==> config.mk <==
export PLATFORM = ihp-sg13g2
export DESIGN_NAME = ldl_round_wrr
export DESIGN_NICKNAME = d
export VERILOG_FILES = /design/src/rtl/ldl_round_wrr.sv
export SDC_FILE = /design/constraint.sdc
export NUM_CORES = 1
export LEC_CHECK = 0
export BUFFER_PORTS_ARGS = -buffer_cell sg13g2_buf_2
export CORE_MARGIN = 35
export CORE_UTILIZATION = 60
export CTS_CLUSTER_DIAMETER = 150
export DETAILED_ROUTE_END_ITERATION = 10
export PLACE_DENSITY = 0.88
export SYNTH_ARGS = -nofsm -noshare
export SYNTH_HDL_FRONTEND = slang
export SYNTH_SLANG_ARGS = --single-unit
==> constraint.sdc <==
create_clock -name clk -period 3.8 [get_ports clk]
set_input_delay 0.19 -clock clk [delete_from_list [all_inputs] [get_ports clk]]
set_output_delay 0.19 -clock clk [all_outputs]
set_load 0.05 [all_outputs]
==> src/rtl/ldl_round_wrr.sv <==
// rtl/ldl_round_wrr.sv - weighted round-robin arbiter with registered grant and valid/ready handoff
//
// Grants one of WIDTH requesters for up to weight[owner] accepted beats,
// then rotates the priority pointer to owner+1 (explicit wrap, so WIDTH
// need not be a power of two).
//
// Parameters:
//   WIDTH     number of requesters (2..64)
//   WEIGHT_W  width of each per-channel weight field
// Ports:
//   clk     clock, rising edge
//   rst_n   asynchronous active-low reset
//   req     per-channel request level, held until served
//   weight  channel i weight at [i*WEIGHT_W +: WEIGHT_W], sampled at grant
//   ready   sink accepts the current beat
//   lock    per-channel burst lock (only with LDL_ROUND_WRR_LOCK_EN)
//   valid   a beat is offered (GRANT and req[owner])
//   bin     registered owner index
//   hot     registered one-hot owner, zero in IDLE
// Optional feature macro: LDL_ROUND_WRR_LOCK_EN
module ldl_round_wrr #(
  parameter int WIDTH    = 8,
  parameter int WEIGHT_W = 4
) (
  input  logic                        clk,
  input  logic                        rst_n,
  input  logic [WIDTH-1:0]            req,
  input  logic [WIDTH*WEIGHT_W-1:0]   weight,
  input  logic                        ready,
`ifdef LDL_ROUND_WRR_LOCK_EN
  input  logic [WIDTH-1:0]            lock,
`endif
  output logic                        valid,
  output logic [$clog2(WIDTH)-1:0]    bin,
  output logic [WIDTH-1:0]            hot
);

  localparam int IW = $clog2(WIDTH);

  typedef enum logic {IDLE, GRANT} state_t;

  state_t              state_q, state_d;
  logic [IW-1:0]       ptr_q, ptr_d;
  logic [IW-1:0]       owner_q, owner_d;
  logic [WEIGHT_W-1:0] credit_q, credit_d;
  logic [WIDTH-1:0]    hot_q, hot_d;

  logic                found;
  logic [IW-1:0]       sel;
  int                  scan_idx;
  logic [WEIGHT_W-1:0] sel_weight;
  logic [WEIGHT_W-1:0] wt_eff;
  logic [IW-1:0]       ptr_after_owner;
  logic                lock_owner;

  // Priority scan starting at ptr, wrapping by compare so indices >= WIDTH
  // are never produced.
  always_comb begin
    found    = 1'b0;
    sel      = '0;
    scan_idx = 0;
    for (int i = 0; i < WIDTH; i++) begin
      scan_idx = int'(ptr_q) + i;
      if (scan_idx >= WIDTH) scan_idx = scan_idx - WIDTH;
      if (!found && req[scan_idx]) begin
        found = 1'b1;
        sel   = IW'(scan_idx);
      end
    end
  end

  assign sel_weight      = weight[sel*WEIGHT_W +: WEIGHT_W];
  // A zero weight still earns one beat so the channel is not skipped.
  assign wt_eff          = (sel_weight == '0) ? WEIGHT_W'(1) : sel_weight;
  assign ptr_after_owner = (owner_q == IW'(WIDTH - 1)) ? '0 : owner_q + 1'b1;

`ifdef LDL_ROUND_WRR_LOCK_EN
  assign lock_owner = lock[owner_q];
`else
  assign lock_owner = 1'b0;
`endif

  always_comb begin
    state_d  = state_q;
    ptr_d    = ptr_q;
    owner_d  = owner_q;
    credit_d = credit_q;
    hot_d    = hot_q;
    case (state_q)
      IDLE: begin
        if (found) begin
          state_d    = GRANT;
          owner_d    = sel;
          credit_d   = wt_eff;
          hot_d      = '0;
          hot_d[sel] = 1'b1;
        end
      end
      GRANT: begin
        // A dropped request releases even if a last beat coincides.
        if (!req[owner_q]) begin
          state_d = IDLE;
          ptr_d   = ptr_after_owner;
          hot_d   = '0;
        end else if (ready) begin
          if (credit_q == WEIGHT_W'(1)) begin
            // Locked packets keep the grant at the last credit.
            if (!lock_owner) begin
              state_d = IDLE;
              ptr_d   = ptr_after_owner;
              hot_d   = '0;
            end
          end else begin
            credit_d = credit_q - 1'b1;
          end
        end
      end
      default: state_d = IDLE;
    endcase
  end

  always_ff @(posedge clk or negedge rst_n) begin
    if (!rst_n) begin
      state_q  <= IDLE;
      ptr_q    <= '0;
      owner_q  <= '0;
      credit_q <= '0;
      hot_q    <= '0;
    end else begin
      state_q  <= state_d;
      ptr_q    <= ptr_d;
      owner_q  <= owner_d;
      credit_q <= credit_d;
      hot_q    <= hot_d;
    end
  end

  // bin tracks owner, which only changes at grant, so it holds across release.
  assign valid = (state_q == GRANT) && req[owner_q];
  assign bin   = owner_q;
  assign hot   = hot_q;

endmodule

Yosys cells after proc, flatten, opt, wreduce, memory -nomap -nowiden
Cells that the tools add are included.

storage, ports and cells
  register bits after elaboration = 19
  bits of input ports = 43
  output and inout bits = 12
  word-level logic and storage cells = 146

cells by class
  $add $sub $neg = 17
  magnitude comparators = 19
  eq/ne operators = 10
  shift-type cells = 1
  mux-type cells = 72
  bitwise gates (word level) = 1
  reduce and logical (&&, ||, !) cells = 21

operators by type and width
  operator                                              number
  < comparator 32 x 5 -> 1 bit (second input constant)  8
  2-to-1 mux 32 bit                                     8
  2-to-1 mux 3 bit                                      12
  subtractor 4 x 4 -> 5 bit (second input constant)     7
  2-to-1 mux 8 bit                                      4
  variable part select 32 x 6 -> 4 bit                  1
  2-to-1 mux 1 bit                                      30
  >= comparator 4 bit (second input constant)           7
  binary-select mux 1 bit (select 3 bit)                9
  2-to-1 mux 4 bit                                      5
  adder 3 x 3 -> 4 bit (second input constant)          4
  one-hot mux 8 bit (2 select lines)                    1
  logical AND 1 bit                                     9
  adder 3 x 2 -> 4 bit (second input constant)          2
  < comparator 3 x 4 -> 1 bit (second input constant)   2
  inequality test 2 bit (second input constant)         4
  one-hot mux 4 bit (2 select lines)                    1
  logical NOT 1 bit                                     7
  AND reduction 3 bit                                   2
  subtractor 3 x 4 -> 5 bit (second input constant)     1
  adder 3 x 1 -> 4 bit (second input constant)          1
  == test 4 x 1 -> 1 bit (second input constant)        1
  >= comparator 3 x 4 -> 1 bit (second input constant)  1
  logical NOT 4 bit                                     1
  other kinds (12)                                      13

Longest topological paths before layout
Gate-level depths: netlist of run 1.

  word-level depth = 33
  depth in mapped cells = 15
  depth with buffers taken out = 11

Least setup slack after synthesis of run 1
OpenSTA, ideal clock, no wires.

  kind = flip-flop to flip-flop
  from = register ptr_q[1]
  to = register credit_q[0]
  setup time = 117 ps
  arrival time = 1,838 ps
  required time = 3,683 ps
  path slack = 1,845 ps
  cell stages (with the launch flop) = 13
  buffers on the path = 2
  period minus slack after synthesis = 1,955 ps
  cell sequence = dfrbpq_1 buf_16 mux4_1 mux2_1 nor4_1 o21ai_1 a221oi_1 a21o_1 buf_4 mux4_1 mux2_1 nor4_2 a21o_1

on the way
  word-level cells in the longest chain between the ends = 32
  elaborated cells between the ends (all ways) = 92
  classes of those cells = add/sub (15); order compare (8); eq/ne (1); shift (1); mux (51); reduce/logical (16)

RTL lines
  what                                                                                line  source
  from (decl)                                                                         43    logic [IW-1:0] ptr_q, ptr_d;
  from (signal assigned)                                                              131   ptr_q <= ptr_d;
  parallel branches: the longest is 32 deep, another holds subtractor 4 x 4 -> 5 bit  n/a
  to (signal assigned)                                                                133   credit_q <= credit_d;
  to (decl)                                                                           45    logic [WEIGHT_W-1:0] credit_q, credit_d;

Several ways; the timed one is not identified. The select of a mux whose other input is x is not followed.
A chain may end at the register's enable or synchronous reset.

Worst setup path in the final report of run 1
Same ends and word-level chain as after synthesis.

==> results of run 1 <==
==> worst max-delay path: cells and delay by family (launching register included) <==
kind	cells	cell delay [ns]
DFF	1	0.24
and+or+nand+nor	4	0.53
buffers and inverters	5	0.85
AOI/OAI and AO/OA	4	0.62
muxes	3	0.53
==> sequential cells by signal, summed over array words and instances, names as in the netlist <==
register / cells
ptr_q: 3
bin: 3
hot: 8
credit_q: 4
state_q: 1
==> power groups by stage <==
stage	clock (mW)	sequential [mW]	combinational [mW]
3_5_place_dp	0	0.451	1.41
4_1_cts	0.0986	0.447	1.42
6_report	0.0977	0.448	1.44
2_1_floorplan	0	0.477	1.22
3_3_place_gp	0	0.448	1.38
5_1_grt	0.105	0.455	1.53
==> per-layer routing <==
metal | part of all wire [%] | vias up | wire length, um
Metal1 | - | 1207 | -
Metal2 | 52 | 1135 | 5544
Metal3 | 42 | 120 | 4494
Metal4 | 5.1 | 0 | 545
Metal5 | 0 | - | 0
==> synth_stat cells, types with 2 or more instances <==
cell	n
sg13g2_nand3_1	10
sg13g2_and2_1	12
sg13g2_nor3_1	9
sg13g2_nand2b_1	6
sg13g2_mux4_1	18
sg13g2_nor2b_1	10
sg13g2_buf_1	3
sg13g2_inv_1	18
sg13g2_a21oi_1	17
sg13g2_or2_1	5
sg13g2_buf_8	2
sg13g2_nand2_1	33
sg13g2_buf_4	3
sg13g2_xnor2_1	2
sg13g2_nor4_2	2
sg13g2_buf_2	10
sg13g2_nand4_1	5
sg13g2_nand3b_1	4
sg13g2_nor4_1	5
sg13g2_nor2_1	22
sg13g2_buf_16	4
sg13g2_mux2_1	13
sg13g2_a21o_1	7
sg13g2_a221oi_1	7
sg13g2_a22oi_1	15
sg13g2_dfrbpq_1	19
sg13g2_o21ai_1	21
==> layout make-up <==
type / count / share of cell area (%)
timing repair buffer: 82 / 15.19
clock buffer: 5 / 1.582
sequential: 19 / 20.29
multi-input combinational: 227 / 60.52
inverter: 19 / 2.294
clock inverter: 1 / 0.1187
==> worst paths after layout <==
| path | cells after the start | slack [ns] | endpoint | startpoint |
|---|---|---|---|---|
| hold / removal | 1 | 0.24 | hot[5] | rst_n |
| hold reg to reg | 2 | 0.29 | hot[4] | hot[4] |
| min in group clk | 2 | 0.29 | hot[4] | hot[4] |
| setup / recovery | 16 | 0.90 | credit_q[0] | ptr_q[1] |
| setup reg to reg | 16 | 0.90 | credit_q[0] | ptr_q[1] |
| max in group asynchronous | 2 | 3.28 | ptr_q[1] | rst_n |
==> cells by family (layout without fill, tap and decap cells) <==
kind of cell	after synthesis	after routing
and+or+nand+nor	126	126
muxes	31	31
AOI/OAI and AO/OA	67	67
buffers and inverters	41	107
DFF	19	19
xor gates and xnor gates	3	3
==> qor.csv, run 1 <==
metric;value;unit
worst hold slack after final layout;0.2358;ns
# rows;21;
post-detailed-route count of antenna-violating nets;0;
setup repair after global routing missed its margin;false;
clk root buf;sg13g2_buf_4;
final sum of negative setup slack;0;ns
Final #Nets;397;
largest clock skew in the final design;0.007999;ns
Design Area, Final;4587;um^2
highest cell delay on the worst timing path;0.24;ns
Synth cell types;32;
switching power;0.8793;mW
iteration-0 DRC count of the detailed router;263;
Synth Flop Type;sg13g2_dfrbpq_1;
routing usage on Metal4;0;%
path type of the worst setup path;reg -> reg;
number of placed instances with taps included;347;
layout cell share with drive strength beyond 1;18.41;%
die outline height;153.6;um
CTS tree;done;
initial core utilization;63.30;%
Filler cells;339;
number of well taps;0;
mean cell area of the mapped netlist;14.62;um^2
area taken by flip-flops and latches;930.8;um^2
net count of the mapped netlist;330;
first drt pass iteration count;4;
Final Total Pwr;1.985;mW
fraction of power consumed by sequential logic;22.5;%
final hold violation count;0;
Arr. time, crit path;2.97;ns
number of setup buffers added after CTS;0;
peak fanout along the critical path;8;
clock network fraction of total power;4.9;%
switching power as a share of total power;44.29;%
Synth warnings;1;
Antenna Diode Count;0;
drt wl/cell;29.98;um
area growth from synthesis to layout;9.295;%
largest net degree at the start of global routing;9;
most used cell, CP;sg13g2_buf_1;
CP required;3.87;ns
Synth Register Bits;19;
most frequent standard cell in the layout excluding fill and tap cells;sg13g2_buf_2;
maximum root-to-sink buffer count;2;
Logic pwr share;72.5;%
final setup violation count;0;
cell internal pwr;1.106;mW
Std-Cell Core Area;6630;um^2
kind of start point of the critical path;flop;
global-route wire length before repair;15600;um
Total Routed Length;10580;um
via count;2462;
number of instances in the synthesized netlist;287;
cells taking the most area after synthesis;sg13g2_dfrbpq_1, sg13g2_mux4_1, sg13g2_nand2_1;
simple-gate area share of the yosys netlist;26.51;%
remaining design rule violation count;0;
# Max-Cap Violations;0;
Critical-path top delay cell;sg13g2_dfrbpq_1;
top achievable clock speed;344.8;MHz
area of the die;23600;um^2
CTS Buf Count;5;
worst slew slack as a fraction of its limit;86.24;%
final core utilization;69.18;%
CTS H-Tree Depth;2;
Die Span X;153.6;um
cells along the critical path;buf_1, buf_2, buf_2, buf_1, mux4_1, nand2b_1, nand2_1, nor4_1, o21ai_1, a221oi_1, a21o_1, buf_1, mux4_1, mux2_1, nor4_2, a21o_1;
final standard cell count with taps included and fillers excluded;353;
RePlAce Congestion;0.5278;
sequential element share of the synthesized area;22.18;%
Clock Sink Count;19;
GR Metal2 Demand/Resource;14.36;%
antenna violations before repair;0;
area used by multi-input combinational logic;2776;um^2
cts repair resizes;0;
type of the worst min-delay path;in -> async;
hold bufs inserted after CTS;0;
clock transition at the register clock pins on the worst setup and hold paths after CTS;0.05;ns
post-layout min period;2.900;ns
buffers added on ports;54;
pins over their fanout limit;0;
Pwr Density;432.9;nW/um^2
combinational family with the most area after synthesis;simple AND/OR/NAND/NOR gates;
Syn Std Cell Area;4197;um^2
vias per std cell;6.975;
remaining global-route overflow;0;
half-perimeter wire length after detailed placement;8909;um
post-synthesis share of cell area spent on xor and xnor gates;1.038;%
result of the run;complete, no violations;
library cell occupying the most area in the post-synthesis netlist;sg13g2_dfrbpq_1;
via count of the first global-routing pass;2363;
minimum setup slack after placement;0.9628;ns
Max rail drop VDD;0.006152;V
global routing's busiest layer;Metal2;
Lkg Pwr;150.9;nW
total count of max-transition violations in the final report;0;
GRT Util Overall;5.690;%
Worst-Skew Late Latency;0.19;ns
share of synthesized area spent on multiplexers;21.97;%
PnR worst setup slack;0.8998;ns
synthesized-area fraction occupied by ao, oa, aoi and oai cells;16.63;%
slew at the pin closest to its max-slew limit;0.3451;ns
commonest cells after routing, fill and taps aside;sg13g2_buf_2, sg13g2_nand2_1, sg13g2_buf_1;
Top-Level Pins;55;
capturing element type of the critical path;flop;
placed cell area;4509;um^2
final critical-path share of the clock period;76.32;%
routing usage on Metal3;8.949;%
area share of the leading cell type in the synthesized netlist;22.18;%
Power figures use the tool's default switching activity.
==> inputs of run 2 (changes only) <==
- ABC_AREA: unset -> 1
- CORE_UTILIZATION: 60 -> 56
- PLACE_DENSITY: 0.88 -> 0.84
- clock period: 3.8 -> 2.95 ns (I/O delays scaled with it)
==> qor.csv, run 2 <==
metric;value;unit;change
library cell occupying the most area in the post-synthesis netlist;sg13g2_dfrbpq_1;;unchanged
capturing element type of the critical path;flop;;unchanged
commonest cells in the netlist;sg13g2_nand2_1, sg13g2_nand3_1, sg13g2_inv_1, sg13g2_nor2_1, sg13g2_o21ai_1;;was sg13g2_nand2_1, sg13g2_nor2_1, sg13g2_o21ai_1, sg13g2_dfrbpq_1
cts repair resizes;0;;unchanged
remaining design rule violation count;0;;unchanged
initial core utilization;60.33;%;was 63.30%
largest net degree at the start of global routing;9;;unchanged
buffers added on ports;54;;unchanged
CTS H-Tree Depth;2;;unchanged
area of the die;22810;um^2;was 23,600 um^2
Syn Std Cell Area;3678;um^2;was 4197 um^2
antenna violations before repair;0;;unchanged
post-layout min period;2.536;ns;was 2.900 ns
first drt pass iteration count;4;;unchanged
number of setup buffers added after CTS;0;;unchanged
Synth warnings;1;;unchanged
Top-Level Pins;55;;unchanged
Clock Sink Count;19;;unchanged
most frequent standard cell in the layout excluding fill and tap cells;sg13g2_nand2_1;;was sg13g2_buf_2
half-perimeter wire length after detailed placement;7811;um;was 8909 um
RePlAce Congestion;0.5202;;was 0.5278
global-route wire length before repair;13690;um;was 15,600 um
Total Routed Length;8997;um;was 10,580 um
Die Span X;151.0;um;was 153.6 um
peak fanout along the critical path;8;;unchanged
final critical-path share of the clock period;85.96;%;was 76.32%
via count;2242;;was 2,462
area growth from synthesis to layout;13.71;%;was 9.295%
remaining global-route overflow;0;;unchanged
die outline height;151.0;um;was 153.6 um
layout cell share with drive strength beyond 1;19.35;%;was 18.41%
CTS tree;done;;unchanged
Std-Cell Core Area;6096;um^2;was 6630 um^2
total count of max-transition violations in the final report;0;;unchanged
number of instances in the synthesized netlist;339;;was 287
Synth Flop Type;sg13g2_dfrbpq_1;;unchanged
Worst-Skew Late Latency;0.18;ns;was 0.19 ns
CTS Buf Count;5;;unchanged
flip-flop count of the largest register after layout;8;;unchanged
vias per std cell;5.563;;was 6.975
pins over their fanout limit;0;;unchanged
Arr. time, crit path;2.60;ns;was 2.97 ns
Antenna Diode Count;0;;unchanged
drt wl/cell;22.33;um;was 29.98 um
hold bufs inserted after CTS;0;;unchanged
Synth cell types;28;;was 32
final hold violation count;0;;unchanged
area share of the leading cell type in the synthesized netlist;25.31;%;was 22.18%
slew at the pin closest to its max-slew limit;0.2964;ns;was 0.3451 ns
GRT Util Overall;5.266;%;was 5.690%
kind of start point of the critical path;flop;;unchanged
cell with the most instances after synthesis;sg13g2_nand2_1;;unchanged
commonest cells after routing, fill and taps aside;sg13g2_nand2_1, sg13g2_buf_2, sg13g2_nand3_1;;was sg13g2_buf_2, sg13g2_nand2_1, sg13g2_buf_1
CP required;3.02;ns;was 3.87 ns
final sum of negative setup slack;0;ns;unchanged
Synth Register Bits;19;;unchanged
result of the run;complete, no violations;;unchanged
mean cell area of the mapped netlist;10.85;um^2;was 14.62 um^2
iteration-0 DRC count of the detailed router;147;;was 263
via count of the first global-routing pass;2217;;was 2,363
maximum root-to-sink buffer count;2;;unchanged
largest clock skew in the final design;0.004757;ns;was 0.007999 ns
clock transition at the register clock pins on the worst setup and hold paths after CTS;0.04;ns;was 0.05 ns
setup repair after global routing missed its margin;false;;unchanged
clk root buf;sg13g2_buf_4;;unchanged
number of well taps;0;;unchanged
# rows;20;;was 21
sequential element share of the synthesized area;25.31;%;was 22.18%
top achievable clock speed;394.4;MHz;was 344.8 MHz
startpoint of the most critical setup path;ptr_q[1];;unchanged
worst slew slack as a fraction of its limit;88.18;%;was 86.24%
cells taking the most area after synthesis;sg13g2_dfrbpq_1, sg13g2_nand2_1, sg13g2_nand3_1;;was sg13g2_dfrbpq_1, sg13g2_mux4_1, sg13g2_nand2_1
Final #Nets;447;;was 397
launch point of the worst reg-to-reg path;ptr_q[1];;unchanged
net count of the mapped netlist;382;;was 330
post-detailed-route count of antenna-violating nets;0;;unchanged
# Max-Cap Violations;0;;unchanged
final setup violation count;0;;unchanged
type of the worst min-delay path;in -> async;;unchanged
path type of the worst setup path;reg -> reg;;unchanged
-- run 2: cell types whose count changed in the layout (fill, tap and decap cells not counted), sizes merged, moves of 13 or more --
cell / change
mux4: -18
nand3: +39
nand2b: +13
a22oi: -14
inv: +20
nor2: +16
buf: -16
nand2: +68
-- run 2: area by class of cell --
class | instances | area (um^2)
fill | 358 | 1914
multi-input combinational | 273 | 2377
clock buffer | 5 | 72.58
clock inverter | 1 | 5.443
inverter | 39 | 219.5
sequential | 19 | 930.8
timing repair buffer | 66 | 577.0
-- run 2: logic make-up after synthesis --
group / Yosys count / synth area share (%)
flops: 19 / 25.31
mux: 1 / 0.4933
compound gates: 42 / 10.51
xor+xnor: 7 / 2.763
simple gates: 223 / 50.86
buf+inv: 47 / 10.06
-- run 2: stage by stage --
stage	hold slack (ns)	utilization, %	area [um^2]	setup WS, ns	cells
floorplan	0.2445	-	3678	1.041	339
global placement	0.2851	67.32	4104	0.5000	397
detailed placement	0.2900	67.32	4104	0.4544	397
CTS	0.1939	68.60	4182	0.4377	403
global route	0.1955	68.60	4182	0.1615	403
finish	0.1970	68.60	4182	0.4142	403
-- run 2: layer usage --
| layer | vias up | routed length (um) | share of wire [%] | GRT usage [%] |
|---|---|---|---|---|
| Metal1 | 1232 | - | - | - |
| Metal2 | 959 | 4982 | 55 | 13.32 |
| Metal3 | 51 | 3734 | 42 | 8.225 |
| Metal4 | 0 | 280 | 3.1 | 0.05975 |
| Metal5 | - | 0 | 0 | 0 |
-- run 2: worst paths after layout --
kind	end	slack, ns	depth (start not counted)
worst max-delay path	credit_q[0]	0.41	21
worst min-delay path	hot[3]	0.20	1
worst max register to register	credit_q[0]	0.41	21
worst min register to register	hot[0]	0.30	2
max in group asynchronous	ptr_q[1]	2.45	2
min in group clk	state_q	0.25	3
-- run 2: critical path, cell delays in order, from the launching register on --
cell	delay, ns
sg13g2_dfrbpq_1	0.28
sg13g2_buf_1	0.19
sg13g2_xnor2_1	0.22
sg13g2_nand2_1	0.08
sg13g2_nand2_2	0.07
sg13g2_nand2_2	0.04
sg13g2_nand2_2	0.07
sg13g2_nor3_2	0.16
sg13g2_nand3_1	0.13
sg13g2_nor2_2	0.08
sg13g2_nand3_1	0.10
sg13g2_nand3_1	0.11
sg13g2_nand2_2	0.11
sg13g2_buf_1	0.14
sg13g2_buf_1	0.16
sg13g2_nor2_2	0.09
sg13g2_nand2b_2	0.05
sg13g2_nand3_1	0.05
sg13g2_nand3_1	0.12
sg13g2_nor2_1	0.09
sg13g2_nor2_1	0.05
sg13g2_nor2b_1	0.04
Power of run 2 is not shown: default switching activity piles up to over one toggle a cycle in this logic, so the estimate is an artifact.
==> inputs of run 3 (changes only) <==
- BUFFER_PORTS_ARGS: -buffer_cell sg13g2_buf_2 -> -buffer_cell sg13g2_buf_4
==> qor.csv, run 3 (same netlist as run 2, synthesis figures left out) <==
metric;value;unit;change
CP required;3.01;ns;was 3.02 ns
buffers added on ports;54;;unchanged
hold bufs inserted after CTS;0;;unchanged
top achievable clock speed;382.7;MHz;was 394.4 MHz
Clock Sink Count;19;;unchanged
die outline height;151.0;um;unchanged
Final #Nets;447;;unchanged
number of well taps;0;;unchanged
# rows;20;;unchanged
post-layout min period;2.613;ns;was 2.536 ns
capturing element type of the critical path;flop;;unchanged
Antenna Diode Count;0;;unchanged
maximum root-to-sink buffer count;2;;unchanged
initial core utilization;60.33;%;unchanged
post-detailed-route count of antenna-violating nets;0;;unchanged
kind of start point of the critical path;flop;;unchanged
global-route wire length before repair;14080;um;was 13,690 um
CTS Buf Count;5;;unchanged
via count of the first global-routing pass;2321;;was 2,217
final sum of negative setup slack;0;ns;unchanged
largest clock skew in the final design;0.003440;ns;was 0.004757 ns
result of the run;complete, no violations;;unchanged
area used by multi-input combinational logic;2377;um^2;unchanged
peak fanout along the critical path;8;;unchanged
GRT Util Overall;5.446;%;was 5.266%
commonest cells after routing, fill and taps aside;sg13g2_nand2_1, sg13g2_buf_4, sg13g2_nand3_1;;was sg13g2_nand2_1, sg13g2_buf_2, sg13g2_nand3_1
Std-Cell Core Area;6096;um^2;unchanged
antenna violations before repair;0;;unchanged
remaining design rule violation count;0;;unchanged
largest net degree at the start of global routing;9;;unchanged
clock transition at the register clock pins on the worst setup and hold paths after CTS;0.04;ns;about the same
first drt pass iteration count;4;;unchanged
remaining global-route overflow;0;;unchanged
most frequent standard cell in the layout excluding fill and tap cells;sg13g2_nand2_1;;unchanged
Filler cells;340;;was 358
final hold violation count;0;;unchanged
type of the worst min-delay path;in -> async;;unchanged
path type of the worst setup path;reg -> reg;;unchanged
flip-flop count of the largest register after layout;8;;unchanged
worst slew slack as a fraction of its limit;87.62;%;was 88.18%
area growth from synthesis to layout;21.71;%;was 13.71%
# Max-Cap Violations;0;;unchanged
pins over their fanout limit;0;;unchanged
layout cell share with drive strength beyond 1;19.35;%;unchanged
area taken by flip-flops and latches;930.8;um^2;unchanged
half-perimeter wire length after detailed placement;8057;um;was 7811 um
iteration-0 DRC count of the detailed router;178;;was 147
sum of Metal4 wire segment lengths after detailed routing;288;um;was 280 um
RePlAce Congestion;0.5198;;was 0.5202
CTS tree;done;;unchanged
Arr. time, crit path;2.68;ns;was 2.60 ns
total count of max-transition violations in the final report;0;;unchanged
cts repair resizes;0;;unchanged
Worst-Skew Late Latency;0.18;ns;about the same
final setup violation count;0;;unchanged
area of the die;22810;um^2;unchanged
CTS H-Tree Depth;2;;unchanged
Die Span X;151.0;um;unchanged
DR top layer;Metal4;;unchanged
Total Routed Length;9211;um;was 8997 um
final critical-path share of the clock period;88.57;%;was 85.96%
Top-Level Pins;55;;unchanged
setup repair after global routing missed its margin;false;;unchanged
drt wl/cell;22.86;um;was 22.33 um
slew at the pin closest to its max-slew limit;0.3103;ns;was 0.2964 ns
wire length on Metal3;3950;um;was 3734 um
number of setup buffers added after CTS;0;;unchanged
via count;2292;;was 2,242
Metal2 WL;4972;um;was 4982 um
vias per std cell;5.687;;was 5.563
clk root buf;sg13g2_buf_4;;unchanged
==> run 3: critical path, cell delays in order (launching register included) <==
cell	delay (ns)
sg13g2_dfrbpq_1	0.28
sg13g2_inv_1	0.16
sg13g2_buf_1	0.16
sg13g2_nand2_1	0.07
sg13g2_nand3_1	0.10
sg13g2_nand3_1	0.08
sg13g2_nand2_1	0.10
sg13g2_nor3_2	0.18
sg13g2_nand3_1	0.13
sg13g2_nor2_2	0.09
sg13g2_nand3_1	0.10
sg13g2_nand3_1	0.12
sg13g2_nand2_2	0.12
sg13g2_buf_1	0.14
sg13g2_buf_1	0.16
sg13g2_nor2_2	0.10
sg13g2_nand2b_2	0.05
sg13g2_nand3_1	0.05
sg13g2_nand3_1	0.11
sg13g2_nor2_1	0.09
sg13g2_nor2_1	0.05
sg13g2_nor2b_1	0.05
==> run 3: through the flow <==
| step | instance area, um^2 | utilization [%] | hold slack, ns | instances | setup WS [ns] |
|---|---|---|---|---|---|
| 6_report | 4476 | 73.42 | 0.1519 | 403 | 0.3373 |
| 5_1_grt | 4476 | 73.42 | 0.1379 | 403 | 0.05743 |
| 4_1_cts | 4476 | 73.42 | 0.1468 | 403 | 0.3708 |
| 3_5_place_dp | 4398 | 72.14 | 0.2895 | 397 | 0.3976 |
| 3_3_place_gp | 4398 | 72.14 | 0.2845 | 397 | 0.4511 |
| 2_1_floorplan | 3678 | - | 0.2445 | 339 | 1.041 |
==> run 3: area by class of cell <==
cell class	count	share of cell area, %
inverter	39	4.905
timing repair buffer	66	19.46
clock inverter	1	0.1216
clock buffer	5	1.621
sequential	19	20.79
multi-input combinational	273	53.10
==> run 3: final timing paths <==
kind,cells after the start,startpoint,to,slack (ns)
max reg2reg,21,ptr_q[0],credit_q[0],0.34
min,1,rst_n,hot[4],0.15
min in group clk,3,ready,state_q,0.24
min reg2reg,2,hot[7],hot[7],0.30
max,21,ptr_q[0],credit_q[0],0.34
max in group asynchronous,3,rst_n,ptr_q[2],2.27
==> run 3: metal layers <==
layer | up-vias | GRT usage [%]
Metal5 | - | 0
Metal4 | 0 | 0
Metal3 | 56 | 8.492
Metal2 | 1001 | 13.86
Metal1 | 1235 | -
Power of run 3 is left out for the same reason.
